File: src/rtl/counter_sweep_ctrl.sv
// rtl/counter_sweep_ctrl.sv - up/down sweep sequencer for an external counter with registered flags
// Optional build macro: CNT_SHADOW_CHECK_EN (shadow position cross-check against the counter flags)
module counter_sweep_ctrl #(
   parameter int WIDTH = 4
) (
   input  logic             clk,
   input  logic             reset,
   input  logic             start,
   input  logic             abort,
   input  logic [WIDTH-1:0] sweep_to,
   input  logic [3:0]       num_sweeps,
   input  logic             flag_count_max,
   input  logic             flag_count_min,
   output logic [WIDTH-1:0] count_to,
   output logic             load_en,
   output logic             count_inc,
   output logic             count_dec,
   output logic             busy,
   output logic             done,
   output logic             err
);

   localparam logic [2:0] S_IDLE    = 3'd0;
   localparam logic [2:0] S_LOAD    = 3'd1;
   localparam logic [2:0] S_WAIT    = 3'd2;
   localparam logic [2:0] S_UP_CHK  = 3'd3;
   localparam logic [2:0] S_UP_STEP = 3'd4;
   localparam logic [2:0] S_DN_CHK  = 3'd5;
   localparam logic [2:0] S_DN_STEP = 3'd6;
   localparam logic [2:0] S_DONE    = 3'd7;

   logic [2:0]       state_q, state_d;
   logic [3:0]       rem_q, rem_d;         // sweeps still to complete
   logic [WIDTH-1:0] cto_q, cto_d;         // latched ceiling
   logic             dn_q, dn_d;           // WAIT returns to DN_CHK when set
   logic             from_load_q, from_load_d;  // WAIT entered straight from LOAD

`ifdef CNT_SHADOW_CHECK_EN
   logic [WIDTH-1:0] shadow_q, shadow_d;
   logic             err_q, err_d;
   logic             mismatch;
`endif

   // Pulses are Moore outputs gated by abort so an abort cycle never steps the counter
   always_comb begin
      load_en   = (state_q == S_LOAD)    && !abort;
      count_inc = (state_q == S_UP_STEP) && !abort;
      count_dec = (state_q == S_DN_STEP) && !abort;
      done      = (state_q == S_DONE)    && !abort;
      busy      = (state_q != S_IDLE);
      count_to  = cto_q;
`ifdef CNT_SHADOW_CHECK_EN
      err       = err_q;
`else
      err       = 1'b0;
`endif
   end

   // Next-state and job bookkeeping
   always_comb begin
      state_d     = state_q;
      rem_d       = rem_q;
      cto_d       = cto_q;
      dn_d        = dn_q;
      from_load_d = from_load_q;
`ifdef CNT_SHADOW_CHECK_EN
      shadow_d    = shadow_q;
      err_d       = err_q;
      mismatch    = (flag_count_max != (shadow_q == cto_q)) ||
                    (flag_count_min != (shadow_q == '0));
`endif
      case (state_q)
         S_IDLE: begin
            if (start) begin
               cto_d   = sweep_to;
               rem_d   = num_sweeps;
`ifdef CNT_SHADOW_CHECK_EN
               err_d   = 1'b0;
`endif
               state_d = S_LOAD;
            end
         end
         S_LOAD: begin
            dn_d        = 1'b0;
            from_load_d = 1'b1;
            state_d     = S_WAIT;
         end
         S_WAIT: begin
            from_load_d = 1'b0;
            if (from_load_q && (rem_q == 4'd0)) begin
               state_d = S_DONE;
            end else if (dn_q) begin
               state_d = S_DN_CHK;
            end else begin
               state_d = S_UP_CHK;
            end
         end
         S_UP_CHK: begin
            state_d = flag_count_max ? S_DN_CHK : S_UP_STEP;
         end
         S_UP_STEP: begin
            dn_d    = 1'b0;
            state_d = S_WAIT;
         end
         S_DN_CHK: begin
            if (!flag_count_min) begin
               state_d = S_DN_STEP;
            end else begin
               rem_d   = rem_q - 4'd1;
               state_d = (rem_q <= 4'd1) ? S_DONE : S_UP_CHK;
            end
         end
         S_DN_STEP: begin
            dn_d    = 1'b1;
            state_d = S_WAIT;
         end
         S_DONE: begin
            state_d = S_IDLE;
         end
         default: begin
            state_d = S_IDLE;
         end
      endcase
`ifdef CNT_SHADOW_CHECK_EN
      if (load_en) begin
         shadow_d = '0;
      end else if (count_inc) begin
         shadow_d = shadow_q + 1'b1;
      end else if (count_dec) begin
         shadow_d = shadow_q - 1'b1;
      end
      if (((state_q == S_UP_CHK) || (state_q == S_DN_CHK)) && mismatch) begin
         err_d   = 1'b1;
         state_d = S_IDLE;
      end
`endif
      if (abort && (state_q != S_IDLE)) begin
         state_d = S_IDLE;
`ifdef CNT_SHADOW_CHECK_EN
         err_d   = err_q;
`endif
      end
   end

   // State registers, cleared asynchronously
   always_ff @(posedge clk or posedge reset) begin
      if (reset) begin
         state_q     <= S_IDLE;
         rem_q       <= 4'd0;
         cto_q       <= '0;
         dn_q        <= 1'b0;
         from_load_q <= 1'b0;
`ifdef CNT_SHADOW_CHECK_EN
         shadow_q    <= '0;
         err_q       <= 1'b0;
`endif
      end else begin
         state_q     <= state_d;
         rem_q       <= rem_d;
         cto_q       <= cto_d;
         dn_q        <= dn_d;
         from_load_q <= from_load_d;
`ifdef CNT_SHADOW_CHECK_EN
         shadow_q    <= shadow_d;
         err_q       <= err_d;
`endif
      end
   end

endmodule

File: config.mk
export PLATFORM = asap7
export DESIGN_NAME = counter_sweep_ctrl
export DESIGN_NICKNAME = d
export VERILOG_FILES = /design/src/rtl/counter_sweep_ctrl.sv
export SDC_FILE = /design/constraint.sdc
export NUM_CORES = 1
export LEC_CHECK = 0
export ABC_CLOCK_PERIOD_IN_PS = 500
export CAP_MARGIN = 20
export CORE_MARGIN = 2
export CORE_UTILIZATION = 55
export CORNER = TC
export CTS_BUF_LIST = BUFx16f_ASAP7_75t_R
export CTS_CLUSTER_DIAMETER = 15
export DETAILED_ROUTE_END_ITERATION = 7
export DONT_BUFFER_PORTS = 1
export PLACE_DENSITY = 0.81
export SLEW_MARGIN = 15
export SYNTH_ARGS = -nofsm -noshare
export SYNTH_HDL_FRONTEND = slang
export SYNTH_SLANG_ARGS = --single-unit
File: constraint.sdc
# times in ps, capacitances in fF
create_clock -name clk -period 500 [get_ports clk]
set_input_delay 100 -clock clk [delete_from_list [all_inputs] [get_ports clk]]
set_output_delay 100 -clock clk [all_outputs]
set_load 10 [all_outputs]
==> key figures, run 1 <==
STA
  • Final setup vio count: 0
  • Final slew viol count: 0
  • Worst Tran Pin Value: 119 ps
  • Hold Fails Final Rpt: 0
  • Fmax achieved: 2760 MHz
  • Final min period: ~360 ps
  • Period utilisation layout: 72.5%
  • Rel. slew slack: about 63%
  • RSZ-0062 raised after global routing: no
  • Setup TNS: 0 ps
  • Clock skew: around 1.0 ps

Global routing
  • Global-route wire length before repair: 413 um
  • GRT overflow: 0
  • Largest net degree at the start of global routing: 17
  • Vias in the first global route: 837
  • Gr usage total: 4.23%

Yosys
  • Synth warnings: 1
  • FF+latch count, synth: 13
  • Synthesized area: 12.6 um2
  • Ys flop type: DFFASRHQNx1
  • Post-synth top cells: INVx1, DFFASRHQNx1, OA21x2, AO21x1, AND4x1
  • Post-synthesis sequential area ratio: 39.0%
  • Synth top area share: 39.0%
  • Post-synthesis async set-or-reset flop share: 100%
  • Yosys cell types: 30
  • Cell taking the most area after synthesis: DFFASRHQNx1
  • Post-Synthesis Cells: 99
  • Top-count cell post-synth: INVx1
  • Top cells by area, synth: DFFASRHQNx1, OA21x2, AO21x1
  • Syn_area_per_cell: 0.128 um2

Critical path
  • CP endpoint kind: output pin
  • Required arrival time at the worst endpoint: 400 ps
  • Critical path class: reg2out
  • CP Launch Type: flop
  • CP arrival: 262 ps
  • Crit-path max FO: 12

Route
  • Vias post-DR: 918
  • Drc violations: 0
  • Antenna-violating nets left: 0
  • First-pass iteration count of the detailed router: 5
  • Vias/cell: 6.46
  • Final wirelength: 256 um
  • Iteration-0 DRC Markers: 23
  • WL per Instance: 1.80 um

Placement
  • Placed Area: 13.4 um2
  • GP Congestion: between 0.5 and 0.6
  • Number of port buffers: 0
  • DP HPWL: 202 um
  • Cells after DPL: 138

Clocking
  • Post-CTS Repair Setup Buffers: 0
  • Skew-Pair Late Insertion Delay: between 30 and 40 ps
  • Root buf cell: BUFx16f
  • CTS tree: done
  • Reg clk slew, reported paths: between 8 and 9 ps
  • CTS Buf Count: 3
  • Post-CTS Hold Fix Bufs: 0
  • CTS H-tree depth: 1
  • CTS Buffer Depth: 2
  • Post-CTS Resized: 0
  • Clk sinks: 13

Layout
  • Final instance area: 14.4 um2
  • Fin cells: 142
  • Multi-input gate area: 6.01 um2
  • Antenna Cells: 0
  • Layout area overhead: 14.0%
  • Register area: just under 5 um2
  • Nets: around 120
  • Fillers: 115
  • Layout cell share with drive strength beyond 1: between 20 and 30%

Power and ir drop
  • Peak supply drop: about 6.5 mV
  • Leakage: 9.81 nW
  • Tot Pwr: 0.000221 W
  • Pwr dens: 15,300 nW/um2

Die
  • Io pins: 24
  • Die area: 77.3 um2
  • Cell Rows: 17
  • Core Area: 21.6 um2
  • Initial Util: around 60%
  • Die Y: between 8 and 9 um
  • Die Span X: 8.79 um

Outcome
  • Outcome: finished clean

Run
  • Maxcap violations: 0

Worst hold path
  • HP Class: reg2reg
critical path, stage by stage, from the launching register on:
cell and delay (ps):
DFFASRHQNx1 95, INVx1 49, AND4x1 81
cells in the final DEF, fill, tap and decap left out, types with 3 or more instances in the layout:
master and n:
AND2x2 4, AND4x1 6, AO21x1 9, BUFx16f 3, DFFASRHQNx1 13, INVx1 19, OA21x2 13, OR2x2 5
TIEHIx1 13
kinds of logic (layout without fill, tap and decap cells):
kind of cell    count (synthesis)  after routing  synth area share, %
compound gates                 32             32                 27.3
xor+xnor                        2              2                 2.54
other cells                     2             14                0.693
simple gates                   24             24                 17.8
buf+inv                        26             23                 12.7
flops                          13             13                 39.0
stage by stage:
stage          setup WS, ps  utilization (%)  hold slack, ps
5_1_grt                 130             66.7            72.3
2_1_floorplan           207                -            65.8
3_3_place_gp            183             62.1            71.1
4_1_cts                 139             66.7            71.8
6_report                138             66.7            71.2
3_5_place_dp            177             62.1            71.4
worst paths after layout:
check	startpoint	to	slack (ps)	cells after the start
setup reg to reg	state_q[1]$_DFFE_PP0P_	state_q[1]$_DFFE_PP0P_	194	4
hold reg to reg	rem_q[1]$_DFFE_PP0P_	rem_q[1]$_DFFE_PP0P_	71	1
setup / recovery	state_q[2]$_DFFE_PP0P_	count_inc	138	2
min in group asynchronous	reset	rem_q[3]$_DFFE_PP0P_	72	1
max in group asynchronous	reset	state_q[1]$_DFFE_PP0P_	408	1
hold / removal	rem_q[1]$_DFFE_PP0P_	rem_q[1]$_DFFE_PP0P_	71	1
cell type report:
cell class	instances	share of cell area (%)
inverter	19	5.88
sequential	13	34.2
clock buffer	3	6.69
clock inverter	1	0.304
tap	34	6.89
multi-input combinational	58	41.7
tie	14	4.26
power breakdown:
group	internal (W)	total, W	switching (W)
Sequential	0.0000495	0.0000662	0.0000166
Clock	0.0000418	0.0000553	0.0000136
Combinational	0.0000412	0.0000994	0.0000582
Total	0.000133	0.000221	0.0000884
per-layer routing:
layer | wire length (um) | vias to the layer above | GRT usage (%)
M1 | - | 338 | -
M2 | 88 | 489 | 8.45
M3 | 109 | 75 | 7.08
M4 | 39 | 16 | 3.01
M5 | 19 | 0 | 2.51
M6 | 0 | 0 | 0
M7 | 0 | - | 0
registers in the layout, indices dropped and copies added, names as in the netlist:
register     flops
from_load_q      1
state_q          3
rem_q            4
count_to         4
dn_q             1
(Power assumes the default switching activity.)
==> run 2, diff against run 1 <==
--- a/config.mk
+++ b/config.mk
@@ -5,7 +5,7 @@
 export SDC_FILE = /design/constraint.sdc
 export NUM_CORES = 1
 export LEC_CHECK = 0
-export ABC_CLOCK_PERIOD_IN_PS = 500
+export ABC_CLOCK_PERIOD_IN_PS = 306
 export CAP_MARGIN = 20
 export CORE_MARGIN = 2
 export CORE_UTILIZATION = 55
@@ -14,7 +14,7 @@
 export CTS_CLUSTER_DIAMETER = 15
 export DETAILED_ROUTE_END_ITERATION = 7
 export DONT_BUFFER_PORTS = 1
-export PLACE_DENSITY = 0.81
+export PLACE_DENSITY = 0.84
 export SLEW_MARGIN = 15
 export SYNTH_ARGS = -nofsm -noshare
 export SYNTH_HDL_FRONTEND = slang
==> constraint.sdc (replaced) <==
# times in ps, capacitances in fF
create_clock -name clk -period 306 [get_ports clk]
set_input_delay 61.2 -clock clk [delete_from_list [all_inputs] [get_ports clk]]
set_output_delay 61.2 -clock clk [all_outputs]
set_load 10 [all_outputs]
==> key figures, run 2 (synthesis results as in run 1) <==
Power and ir drop
  • Pwr dens: approximately 25,000 nW/um2
  • Tot Pwr: 0.000371 W
  • Cell Int Power: between 0.0002 and 0.00025 W
  • Sw Share: between 30% and 40%
  • Peak supply drop: around 14 mV
  • NetSw: 0.000146 W
  • Clock share of power: roughly a quarter
  • Sequential share of power: 27.4%
  • Leakage: 11.0 nW
  • Combinational power share: between 40 and 50%

Critical path
  • Top delay family on crit path: flip-flops
  • Cell breakdown of the critical path: INVx1 -> OR3x1 -> BUFx3
  • Required arrival time at the worst endpoint: 245 ps
  • Critical path class: reg2out
  • Bufs and invs on worst path: 2
  • CP Launch Type: flop
  • R2r setup slk: 41 ps
  • Worst path max stage delay: 83 ps
  • CP arrival: 234 ps
  • Crit-path max FO: 9
  • Slowest CP cell: DFFASRHQNx1
  • CP endpoint kind: output pin

Clocking
  • Post-CTS Hold Fix Bufs: 0
  • CTS tree: done
  • Reg clk slew, reported paths: 8 ps
  • Root buf cell: BUFx16f
  • Clk sinks: 13
  • Skew-Pair Late Insertion Delay: 35 ps
  • CTS H-tree depth: 1
  • Post-CTS Repair Setup Buffers: 0
  • CTS Buf Count: 3
  • Post-CTS Resized: 0
  • CTS Buffer Depth: 2

STA
  • Setup TNS: 0 ps
  • Final setup vio count: 0
  • Rel. slew slack: roughly 66%
  • Period utilisation layout: a little over nine tenths
  • Final slew viol count: 0
  • Final min period: 296 ps
  • Hold Worst Slack: 34.2 ps
  • Hold Fails Final Rpt: 0
  • RSZ-0062 raised after global routing: no
  • Fmax achieved: 3380 MHz
  • Setup ws final: roughly 10 ps
  • Worst Tran Pin Value: 107 ps
  • Clock skew: ~1.2 ps

Die
  • Initial Util: 58.6%
  • Die area: 77.3 um2
  • Die Span X: 8.79 um
  • Die Y: 8.79 um
  • Core Area: between 20 and 25 um2
  • Io pins: 24
  • Cell Rows: 17

Placement
  • GP Congestion: 0.511
  • Number of port buffers: 0
  • Place WS: 44.1 ps
  • DP HPWL: 202 um
  • Placed Area: 13.8 um2

Route
  • WL per Instance: 1.70 um
  • First-pass iteration count of the detailed router: 4
  • Drc violations: 0
  • Antenna-violating nets left: 0
  • Vias/cell: ~6.2
  • Vias post-DR: 928
  • Iteration-0 DRC Markers: 18
  • Final wirelength: 254 um

Worst hold path
  • HP Class: in2async

Layout
  • Most frequent cells in the layout: INVx1, OA21x2, DFFASRHQNx1, TIEHIx1, AO21x1
  • Fillers: 108
  • Final instance area: between 15 and 20 um2
  • Antenna Cells: 0
  • Layout area overhead: 18.8%
  • Most common cell after layout, fill and taps aside: INVx1
  • Nets: 130
  • Layout cell share with drive strength beyond 1: 33.0%

Global routing
  • Largest net degree at the start of global routing: 14
  • Global-route wire length before repair: 402 um
  • Vias in the first global route: 860
  • Gr usage total: ~4.0%
  • GRT overflow: 0

Run
  • Maxcap violations: 0

Outcome
  • Outcome: finished clean
==> run 2: cell count changes in the layout (fill, tap and decap cells not counted) <==
cell,before,now
BUFx3,0,7
==> run 2: worst paths after layout <==
path	startpoint	endpoint	depth (start not counted)
setup / recovery	state_q[1]$_DFFE_PP0P_	busy	3
max in group asynchronous	reset	state_q[1]$_DFFE_PP0P_	1
hold reg to reg	rem_q[1]$_DFFE_PP0P_	rem_q[1]$_DFFE_PP0P_	1
setup reg to reg	state_q[2]$_DFFE_PP0P_	rem_q[2]$_DFFE_PP0P_	5
min in group clk	sweep_to[2]	count_to[2]$_DFFE_PP0P_	1
hold / removal	reset	rem_q[2]$_DFFE_PP0P_	1
==> run 2: cell type report <==
class	count	area, um2	share of cell area (%)
multi-input cells	58	6.01	40.0
inverters	19	0.846	5.64
clock inverters	1	0.0437	0.292
well taps	34	0.991	6.61
tie cells	14	0.612	4.08
clock buffers	3	0.962	6.41
repair buffers	7	0.612	4.08
flip-flops and latches	13	4.93	32.8
==> run 2: per-layer routing <==
metal	up-vias	wire length, um	global-route usage (%)
M1	352	-	-
M2	481	83	7.59
M3	77	122	8.31
M4	18	30	1.80
M5	0	17	1.71
M6	0	0	0
M7	-	0	0
==> run 2: power by group through the flow <==
stage	sequential, W	combinational [W]	clock (W)
2_1_floorplan	0.0000951	0.000177	0
3_3_place_gp	0.000103	0.000174	0
3_5_place_dp	0.000103	0.000176	0
4_1_cts	0.000102	0.000176	0.0000905
5_1_grt	0.000103	0.000185	0.0000928
6_report	0.000102	0.000179	0.0000903
==> run 2: metrics by stage <==
step                utilization [%]  std cells
floorplan                         -        111
global placement               64.1        143
detailed placement             64.1        143
CTS                            68.8        147
global route                   69.6        149
finish                         69.6        149
